--- config.mk ---
export PLATFORM = ihp-sg13g2
export DESIGN_NAME = bit_enum_flat
export DESIGN_NICKNAME = d
export VERILOG_FILES = /design/src/rtl/bit_enum_if.sv /design/src/rtl/bit_enum.sv /design/src/flat_wrapper.sv
export SDC_FILE = /design/constraint.sdc
export NUM_CORES = 1
export LEC_CHECK = 0
export BUFFER_PORTS_ARGS = -buffer_cell sg13g2_buf_2
export CAP_MARGIN = 10
export CORE_AREA = 35 35 98 101
export DETAILED_ROUTE_END_ITERATION = 6
export DIE_AREA = 0 0 133 136
export GPL_TIMING_DRIVEN = 0
export PLACE_DENSITY_LB_ADDON = 0.3
export SYNTH_ARGS = -nofsm -noshare
export SYNTH_HDL_FRONTEND = slang
export SYNTH_SLANG_ARGS = --single-unit
--- constraint.sdc ---
create_clock -name clk -period 1.4 [get_ports clk]
set_clock_uncertainty 0.1 [all_clocks]
set_input_delay 0.21 -clock clk [delete_from_list [all_inputs] [get_ports clk]]
set_output_delay 0.21 -clock clk [all_outputs]
set_load 0.005 [all_outputs]
--- src/rtl/bit_enum_if.sv ---
// Handshake bundle for the set-bit enumerator: word input side and beat output side.
interface bit_enum_if #(
  parameter int ORDER = 3
);
  localparam int W = 2**ORDER;

  logic             in_valid;
  logic             in_ready;
  logic [W-1:0]     in_data;
  logic             out_valid;
  logic             out_ready;
  logic [ORDER-1:0] out_index;
  logic [ORDER:0]   out_rank;
  logic             out_last;
  logic             out_empty;

  // Producer of words / consumer of beats.
  modport master (
    output in_valid, in_data, out_ready,
    input  in_ready, out_valid, out_index, out_rank, out_last, out_empty
  );

  // The enumerator itself.
  modport slave (
    input  in_valid, in_data, out_ready,
    output in_ready, out_valid, out_index, out_rank, out_last, out_empty
  );
endinterface

--- src/rtl/bit_enum.sv ---
// Set-bit enumerator: takes a W-bit mask and emits the index of every set bit,
// lowest first, one beat per cycle, each beat tagged with its running rank.
// All out_* come from registers; only in_ready looks through to out_ready.
module bit_enum #(
  parameter int ORDER = 3
) (
  input  logic      clk,
  input  logic      rst_n,
  bit_enum_if.slave bus
);
  localparam int W = 2**ORDER;

  typedef enum logic {IDLE = 1'b0, EMIT = 1'b1} state_t;

  state_t           state_reg, state_next;
  logic [W-1:0]     mask_reg, mask_next;
  logic [ORDER:0]   rank_reg, rank_next;

  logic [W-1:0]     below;       // below[i] = some bit under position i is set
  logic [W-1:0]     low_onehot;  // isolates the lowest pending bit
  logic [ORDER-1:0] low_index;
  logic             mask_any;
  logic             mask_single; // at most one bit pending -> this beat is the last

  // Prefix-OR chain picks out the lowest set bit as a one-hot vector.
  generate
    for (genvar gi = 0; gi < W; gi++) begin : g_low
      if (gi == 0) begin : g_first
        assign below[gi] = 1'b0;
      end else begin : g_rest
        assign below[gi] = below[gi-1] | mask_reg[gi-1];
      end
      assign low_onehot[gi] = mask_reg[gi] & ~below[gi];
    end
  endgenerate

  assign mask_any    = |mask_reg;
  assign mask_single = ((mask_reg & (mask_reg - W'(1))) == '0);

  // Encode the one-hot lowest bit; OR-ing is safe because at most one bit is hot.
  always_comb begin
    low_index = '0;
    for (int i = 0; i < W; i++) begin
      if (low_onehot[i]) begin
        low_index = low_index | ORDER'(i);
      end
    end
  end

  // State register: pending mask, rank so far, and FSM state.
  always_ff @(posedge clk or negedge rst_n) begin
    if (!rst_n) begin
      state_reg <= IDLE;
      mask_reg  <= '0;
      rank_reg  <= '0;
    end else begin
      state_reg <= state_next;
      mask_reg  <= mask_next;
      rank_reg  <= rank_next;
    end
  end

  // Next-state logic: load a word, retire one bit per accepted beat, chain words.
  always_comb begin
    state_next = state_reg;
    mask_next  = mask_reg;
    rank_next  = rank_reg;
    case (state_reg)
      IDLE: begin
        if (bus.in_valid) begin
          mask_next  = bus.in_data;
          rank_next  = '0;
          state_next = EMIT;
        end
      end
      EMIT: begin
        if (bus.out_ready) begin
          mask_next = mask_reg & ~low_onehot;
          rank_next = rank_reg + 1'b1;
          if (mask_single) begin
            if (bus.in_valid) begin
              // Next word follows the last beat with no idle cycle.
              mask_next = bus.in_data;
              rank_next = '0;
            end else begin
              state_next = IDLE;
            end
          end
        end
      end
      default: state_next = IDLE;
    endcase
  end

  // Output decode: beat fields purely from registers, in_ready also sees out_ready.
  always_comb begin
    bus.out_valid = (state_reg == EMIT);
    bus.out_index = low_index;
    bus.out_rank  = mask_any ? (rank_reg + 1'b1) : '0;
    bus.out_empty = ~mask_any;
    bus.out_last  = mask_single;
    bus.in_ready  = (state_reg == IDLE) |
                    ((state_reg == EMIT) & bus.out_ready & mask_single);
  end
endmodule

--- src/flat_wrapper.sv ---
// flat-port wrapper written by rule: the top's interface ports become plain ports
module bit_enum_flat 
#(
  parameter int ORDER = 3
)
  (clk, rst_n, bus_in_valid, bus_in_data, bus_out_ready, bus_in_ready, bus_out_valid, bus_out_index, bus_out_rank, bus_out_last, bus_out_empty);
  bit_enum_if #(.ORDER(ORDER)) bus_i ();
  input  logic clk;
  input  logic rst_n;
  input wire logic [$bits(bus_i.in_valid)-1:0] bus_in_valid;
  input wire logic [$bits(bus_i.in_data)-1:0] bus_in_data;
  input wire logic [$bits(bus_i.out_ready)-1:0] bus_out_ready;
  output wire logic [$bits(bus_i.in_ready)-1:0] bus_in_ready;
  output wire logic [$bits(bus_i.out_valid)-1:0] bus_out_valid;
  output wire logic [$bits(bus_i.out_index)-1:0] bus_out_index;
  output wire logic [$bits(bus_i.out_rank)-1:0] bus_out_rank;
  output wire logic [$bits(bus_i.out_last)-1:0] bus_out_last;
  output wire logic [$bits(bus_i.out_empty)-1:0] bus_out_empty;
  assign bus_i.in_valid = bus_in_valid;
  assign bus_i.in_data = bus_in_data;
  assign bus_i.out_ready = bus_out_ready;
  assign bus_in_ready = bus_i.in_ready;
  assign bus_out_valid = bus_i.out_valid;
  assign bus_out_index = bus_i.out_index;
  assign bus_out_rank = bus_i.out_rank;
  assign bus_out_last = bus_i.out_last;
  assign bus_out_empty = bus_i.out_empty;
  bit_enum #(.ORDER(ORDER)) u_core (.clk(clk), .rst_n(rst_n), .bus(bus_i));
endmodule
==> results of run 1 <==
-- cell usage in the layout (no fill, tap or decap), types with 3 or more instances in the layout --
master and n:
nand3_1 7, a21oi_1 7, dfrbpq_2 4, nor2_1 15, nand2_2 3, dfrbpq_1 9, a21o_1 9, nand2_1 10
inv_1 11, o21ai_1 12, buf_1 17, buf_2 27, and2_1 4
-- how the worst max path moves through the flow --
stage	end	from	slack (ns)	cells past startpoint
2_1_floorplan	u_core.mask_reg[1]	u_core.mask_reg[0]	0.07	5
3_3_place_gp	u_core.mask_reg[4]	u_core.mask_reg[3]	-0.20	5
3_5_place_dp	u_core.mask_reg[4]	u_core.mask_reg[3]	-0.19	5
4_1_cts	bus_in_ready	u_core.mask_reg[0]	-0.02	6
5_1_grt	bus_in_ready	u_core.mask_reg[1]	-0.14	6
6_report	bus_in_ready	u_core.mask_reg[1]	-0.02	6
-- final cells by class --
class | instances | share of cell area
clock buffer | 3 | 0.01393
inverter | 10 | 0.02786
multi-input combinational | 88 | 0.4513
timing repair buffer | 39 | 0.1671
buffer | 2 | 0.007428
sequential | 13 | 0.3296
clock inverter | 1 | 0.002786
-- what timing repair did --
action,CTS,global route
setup buffers,11,2
pin swaps,9,6
endpoints found under the hold margin,0,0
endpoints found under the setup margin,17,18
gates resized for setup,8,4
-- critical path: stages (launching register included) --
cell and delay (ns):
dfrbpq_2 0.21, nor4_2 0.17, nand4_1 0.18, a22oi_1 0.16
nand2_2 0.09, nand2_2 0.05, buf_2 0.08
-- routing by layer --
layer,share of wire,global-route usage,wire [µm],vias up
Metal1,-,-,-,486
Metal2,0.53,0.06998,2025,406
Metal3,0.43,0.04514,1652,36
Metal4,0.035,0,135,0
Metal5,0,0,0,-
-- stage by stage --
stage               hold WS (ns)  area (µm²)  worst slack (ns)  instances
floorplan                 0.1932        1559           0.06829        113
global placement          0.2155        1758           -0.1986        135
detailed placement        0.2238        1787           -0.1908        139
CTS                      0.09302        1927          -0.02026        154
global route             0.08470        1954           -0.1409        156
finish                   0.09533        1954          -0.02121        156
-- logic make-up (layout without fill, tap and decap cells) --
kind of cell              count (synthesis)  after routing  synth area share
AOI/OAI and AO/OA                        33             33            0.2235
and+or+nand+nor                          50             50            0.2724
muxes                                     2              2           0.02328
buffers and inverters                    12             55           0.04424
xor gates and xnor gates                  3              3           0.02794
DFF                                      13             13            0.4086
-- power breakdown --
group | internal (mW) | switching, mW | total [mW]
combinational | 0.507 | 0.544 | 1.05
sequential | 0.722 | 0.114 | 0.837
clock | 0.0455 | 0.0799 | 0.125
total | 1.28 | 0.738 | 2.01
-- Yosys cell counts, drive strengths merged --
cell type / number
buf: 2
or3: 1
dfrbpq: 13
a221oi: 2
xor2: 2
xnor2: 1
nor2: 16
nand2b: 2
nor2b: 1
o21ai: 12
and4: 1
a21oi: 8
nand3: 7
a21o: 10
nor3: 3
and2: 4
nor4: 1
mux2: 2
inv: 10
nand2: 13
a22oi: 1
nand4: 1
==> results.cfg, run 1 <==
[status]
status = finished, violations left
violations = negative setup slack

[timing]
maxSlewHeadroom = 0.9044
fin_crit_sh = 1.015
rsz0062_at_grt = yes
drv_fanout = 0
fin_tns_setup_ns = -0.03849
min_period_ns = 1.421
worst_slack_ns = -0.02121
finalHoldViolCount = 0
worst_pin_slew_ns = 0.2396
setup_viol = 2
maxSlewViolCount = 0
clock.fmax_ghz = 0.7036

[clock_tree]
postCtsHoldBufs = 0
clockBufferDepth = 2
cts.clk_slew.worst_paths_ns = 0.08
cts_root_buffer = buf_2
cts_tree = built
clock_latency_ns = 0.17
cts_sinks = 13
cts-buffers-inserted = 3
htreeDepth = 1

[worst_setup_path]
r2r_cells = 8
critPathRequiredTime_ns = 1.09
crit_path_start_kind = flop
cp.arrival_ns = 1.11
endpoint_kind = primary output
ff2ff_setup_slack_ns = -0.02
reg2reg_to = u_core.rank_reg[0]
worstSetupPathType = reg2out
worstPathMaxFanout = 2
rr_startpoint = u_core.mask_reg[1]

[floorplanning]
die_w_um = 133
die_y_um = 136
start_util = 0.4098
ioPinCount = 23
core_mm2 = 0.003803
n_tap_cell = 0
die_area_mm2 = 0.01809
rows = 16

[placement]
port-buffer-count = 22
dp_hpwl_um = 2909
gp_congestion = 0.4880

[global_route]
grt_overflow = 0
grt_pass1_wl_um = 5738
grt_max_degree = 9
first_global_vias = 899
track_usage = 0.02806
antenna_found_initial = 0

[finish]
syn2layout_area_growth_pct = 25.38
utilization = 0.5138
n_fill_cell = 236
multi_input_comb_area_um2 = 881.8
diodes = 0
final_net_count = 169
final-seq-area_um2 = 644.1
drive_gt1_frac = 0.2500
largest_reg_flops = 8

[logic_synthesis]
synth_top_area_frac = 0.4086
syn_area_mm2 = 0.001559
syn-num-nets = 125
netlist.top_cell.by_area = dfrbpq_1
yosys.cell_types.count = 22
ys_seq_area_frac = 0.4086
syn_area_per_cell_um2 = 13.79
yosysWarnings = 1
synthCells = 113
synth_area_leaders = dfrbpq_1, a21o_1, nor2_1, o21ai_1, nand2_1
ys_ff_latch = 13

[route]
wirelength_um = 3813
post_drt_via_cell_ratio = 5.949
firstDrtPassIters = 4
detail_route.iter0.violations = 54
num_vias = 928
routedWlPerCell_um = 24.44
final_antenna_net_count = 0
drc_errors = 0

[worst_hold_path]
hold_end = u_core.mask_reg[0]
hold_path.class = in2reg
hold_depth = 3
hp-start = bus_in_data[0]

[run]
cap_viol_max_count = 0

[power]
total_power_mw = 2.014
p_per_area_mw_per_mm2 = 1030
p_leak_nw = 122.3
peakVddDrop_v = 0.007619
Note: power is estimated with default switching activity, not from simulation.
==> run 2, diff against run 1 <==
--- a/config.mk
+++ b/config.mk
@@ -7,10 +7,11 @@
 export LEC_CHECK = 0
 export BUFFER_PORTS_ARGS = -buffer_cell sg13g2_buf_2
 export CAP_MARGIN = 10
-export CORE_AREA = 35 35 98 101
+export CORE_AREA = 18 18 81 84
 export DETAILED_ROUTE_END_ITERATION = 6
-export DIE_AREA = 0 0 133 136
+export DIE_AREA = 0 0 99 102
 export GPL_TIMING_DRIVEN = 0
+export HOLD_SLACK_MARGIN = 0.05
 export PLACE_DENSITY_LB_ADDON = 0.3
 export SYNTH_ARGS = -nofsm -noshare
 export SYNTH_HDL_FRONTEND = slang
==> run 2 against run 1 <==
The run still ends with negative setup slack unresolved. Global-route usage is 2.2 points higher. Critical path depth is 1 higher. Core utilization is 1.9 points lower. Cell count is 1.3% higher. Sequential power hardly changed. Sequential cell count stayed put. Routed wire length is 9.6% lower. Largest power group unchanged.
==> results.cfg, run 2 (synthesis results as in run 1) <==
[status]
status = finished, violations left
violations = negative setup slack

[clock_tree]
cts_sinks = 13
cts.clk_slew.worst_paths_ns = 0.08
cts_root_buffer = buf_2
clockBufferDepth = 2
htreeDepth = 1
clock_latency_ns = 0.18
cts-buffers-inserted = 3
cts_tree = built

[timing]
fin_crit_sh = 1.054
maxSlewViolCount = 0
min_period_ns = 1.476
clock.fmax_ghz = 0.6777
maxSlewHeadroom = 0.9050
worst_pin_slew_ns = 0.2383
rsz0062_at_grt = yes
finalHoldViolCount = 0
drv_fanout = 0
setup_viol = 8
worst_slack_ns = -0.07569
fin_tns_setup_ns = -0.1384

[global_route]
first_global_vias = 921
antenna_found_initial = 0
track_usage = 0.05017
grt_overflow = 0
grt_pass1_wl_um = 5637
grt_max_degree = 9

[route]
wirelength_um = 3446
routedWlPerCell_um = 21.81
num_vias = 913
post_drt_via_cell_ratio = 5.778
drc_errors = 0
detail_route.iter0.violations = 39
final_antenna_net_count = 0
firstDrtPassIters = 4

[placement]
placed_cells = 139
gp_congestion = 0.4581
dp_hpwl_um = 2539
placed_area_mm2 = 0.001787
port-buffer-count = 22

[worst_setup_path]
critPathMaxStageDelay_ns = 0.21
crit_path_start_kind = flop
endpoint_kind = primary output
worstPathMaxFanout = 3
crit_family = simple AND/OR/NAND/NOR gates
cp.depth = 7
cp.arrival_ns = 1.17
critPathRequiredTime_ns = 1.09
slowest_stage = dfrbpq_2
reg2reg_to = u_core.mask_reg[1]
ff2ff_setup_slack_ns = -0.01
cp_num_buf_inv = 2
worstSetupPathType = reg2out
r2r_cells = 7
rr_startpoint = u_core.mask_reg[1]
crit_chain = nor4_2, nand4_1, buf_2, a22oi_1, nand2_1, nand2_2, buf_8

[finish]
syn2layout_area_growth_pct = 27.24
design_area_mm2 = 0.001983
drive_gt1_frac = 0.2532
final_net_count = 171
final_common_cell = buf_2
final_cell_count_no_fill = 158
n_fill_cell = 255
utilization = 0.4946
final_cell_mix = buf_2, buf_1, nor2_1
largest_reg_flops = 8
diodes = 0

[floorplanning]
rows = 17
core_mm2 = 0.004010
die_y_um = 102
ioPinCount = 23
die_w_um = 99
n_tap_cell = 0
start_util = 0.3887
die_area_mm2 = 0.01010

[power]
switchingPower_mw = 0.7398
seqPwrFrac = 0.403
p_int_mw = 1.334
p_per_area_mw_per_mm2 = 1046
pwr-share-comb = 0.538
p_leak_nw = 133.8
power.share.clock = 0.060
switching_share = 0.3566
peakVddDrop_v = 0.008800

[worst_hold_path]
hold_depth = 3
hold_path.class = in2reg
hp-start = bus_in_data[4]
hold_end = u_core.mask_reg[4]

[run]
cap_viol_max_count = 0
[run 2: routing by layer]
layer,vias up,share of wire,wire (µm),global-route usage
Metal1,490,-,-,-
Metal2,402,0.60,2055,0.1392
Metal3,21,0.38,1305,0.06763
Metal4,0,0.025,85,0.001410
Metal5,-,0,0,0
[run 2: power groups by stage]
| stage | Combinational (mW) | Sequential [mW] | Clock (mW) |
|---|---|---|---|
| floorplan | 0.557 | 0.818 | 0 |
| global placement | 0.849 | 0.842 | 0 |
| detailed placement | 0.871 | 0.847 | 0 |
| CTS | 1.04 | 0.835 | 0.130 |
| global route | 1.24 | 0.850 | 0.145 |
| finish | 1.12 | 0.835 | 0.123 |
[run 2: final cells by class]
| class | instances | area, µm² | area share |
|---|---|---|---|
| multi-input cells | 88 | 876.4 | 0.4419 |
| flip-flops and latches | 13 | 644.1 | 0.3248 |
| repair buffers | 41 | 361.1 | 0.1821 |
| inverters | 10 | 54.43 | 0.02745 |
| clock buffers | 3 | 27.22 | 0.01372 |
| plain buffers | 2 | 14.52 | 0.007319 |
| clock inverters | 1 | 5.443 | 0.002745 |
[run 2: worst max-delay path by stage]
| stage | start | to |
|---|---|---|
| 2_1_floorplan | u_core.mask_reg[0] | u_core.mask_reg[1] |
| 3_3_place_gp | u_core.mask_reg[3] | u_core.mask_reg[4] |
| 3_5_place_dp | u_core.mask_reg[3] | u_core.mask_reg[0] |
| 4_1_cts | u_core.mask_reg[0] | bus_in_ready |
| 5_1_grt | u_core.mask_reg[1] | bus_in_ready |
| 6_report | u_core.mask_reg[1] | bus_in_ready |
[run 2: repair_timing]
item | CTS | global route
endpoints found under the setup margin | 18 | 19
setup buffers | 13 | 2
hold endpoints to repair | 0 | 0
hold buffers | 0 | 0
gates resized for setup | 8 | 4
pin swaps | 8 | 2
[run 2: per-stage QoR]
| stage | total power, mW | worst slack [ns] | hold WS [ns] |
|---|---|---|---|
| after global routing | 2.230 | -0.1267 | 0.07815 |
| after CTS | 2.003 | -0.05333 | 0.08461 |
| after global placement | 1.690 | -0.2025 | 0.2159 |
| after detailed placement | 1.718 | -0.2427 | 0.2232 |
| final | 2.074 | -0.07569 | 0.09325 |
| after floorplan | 1.375 | 0.06829 | 0.1932 |
[run 2: tightest hold or removal path: cells and delay by family]
family	cells	cell delay, ns
buf+inv	2	0.09
compound gates	1	0.05
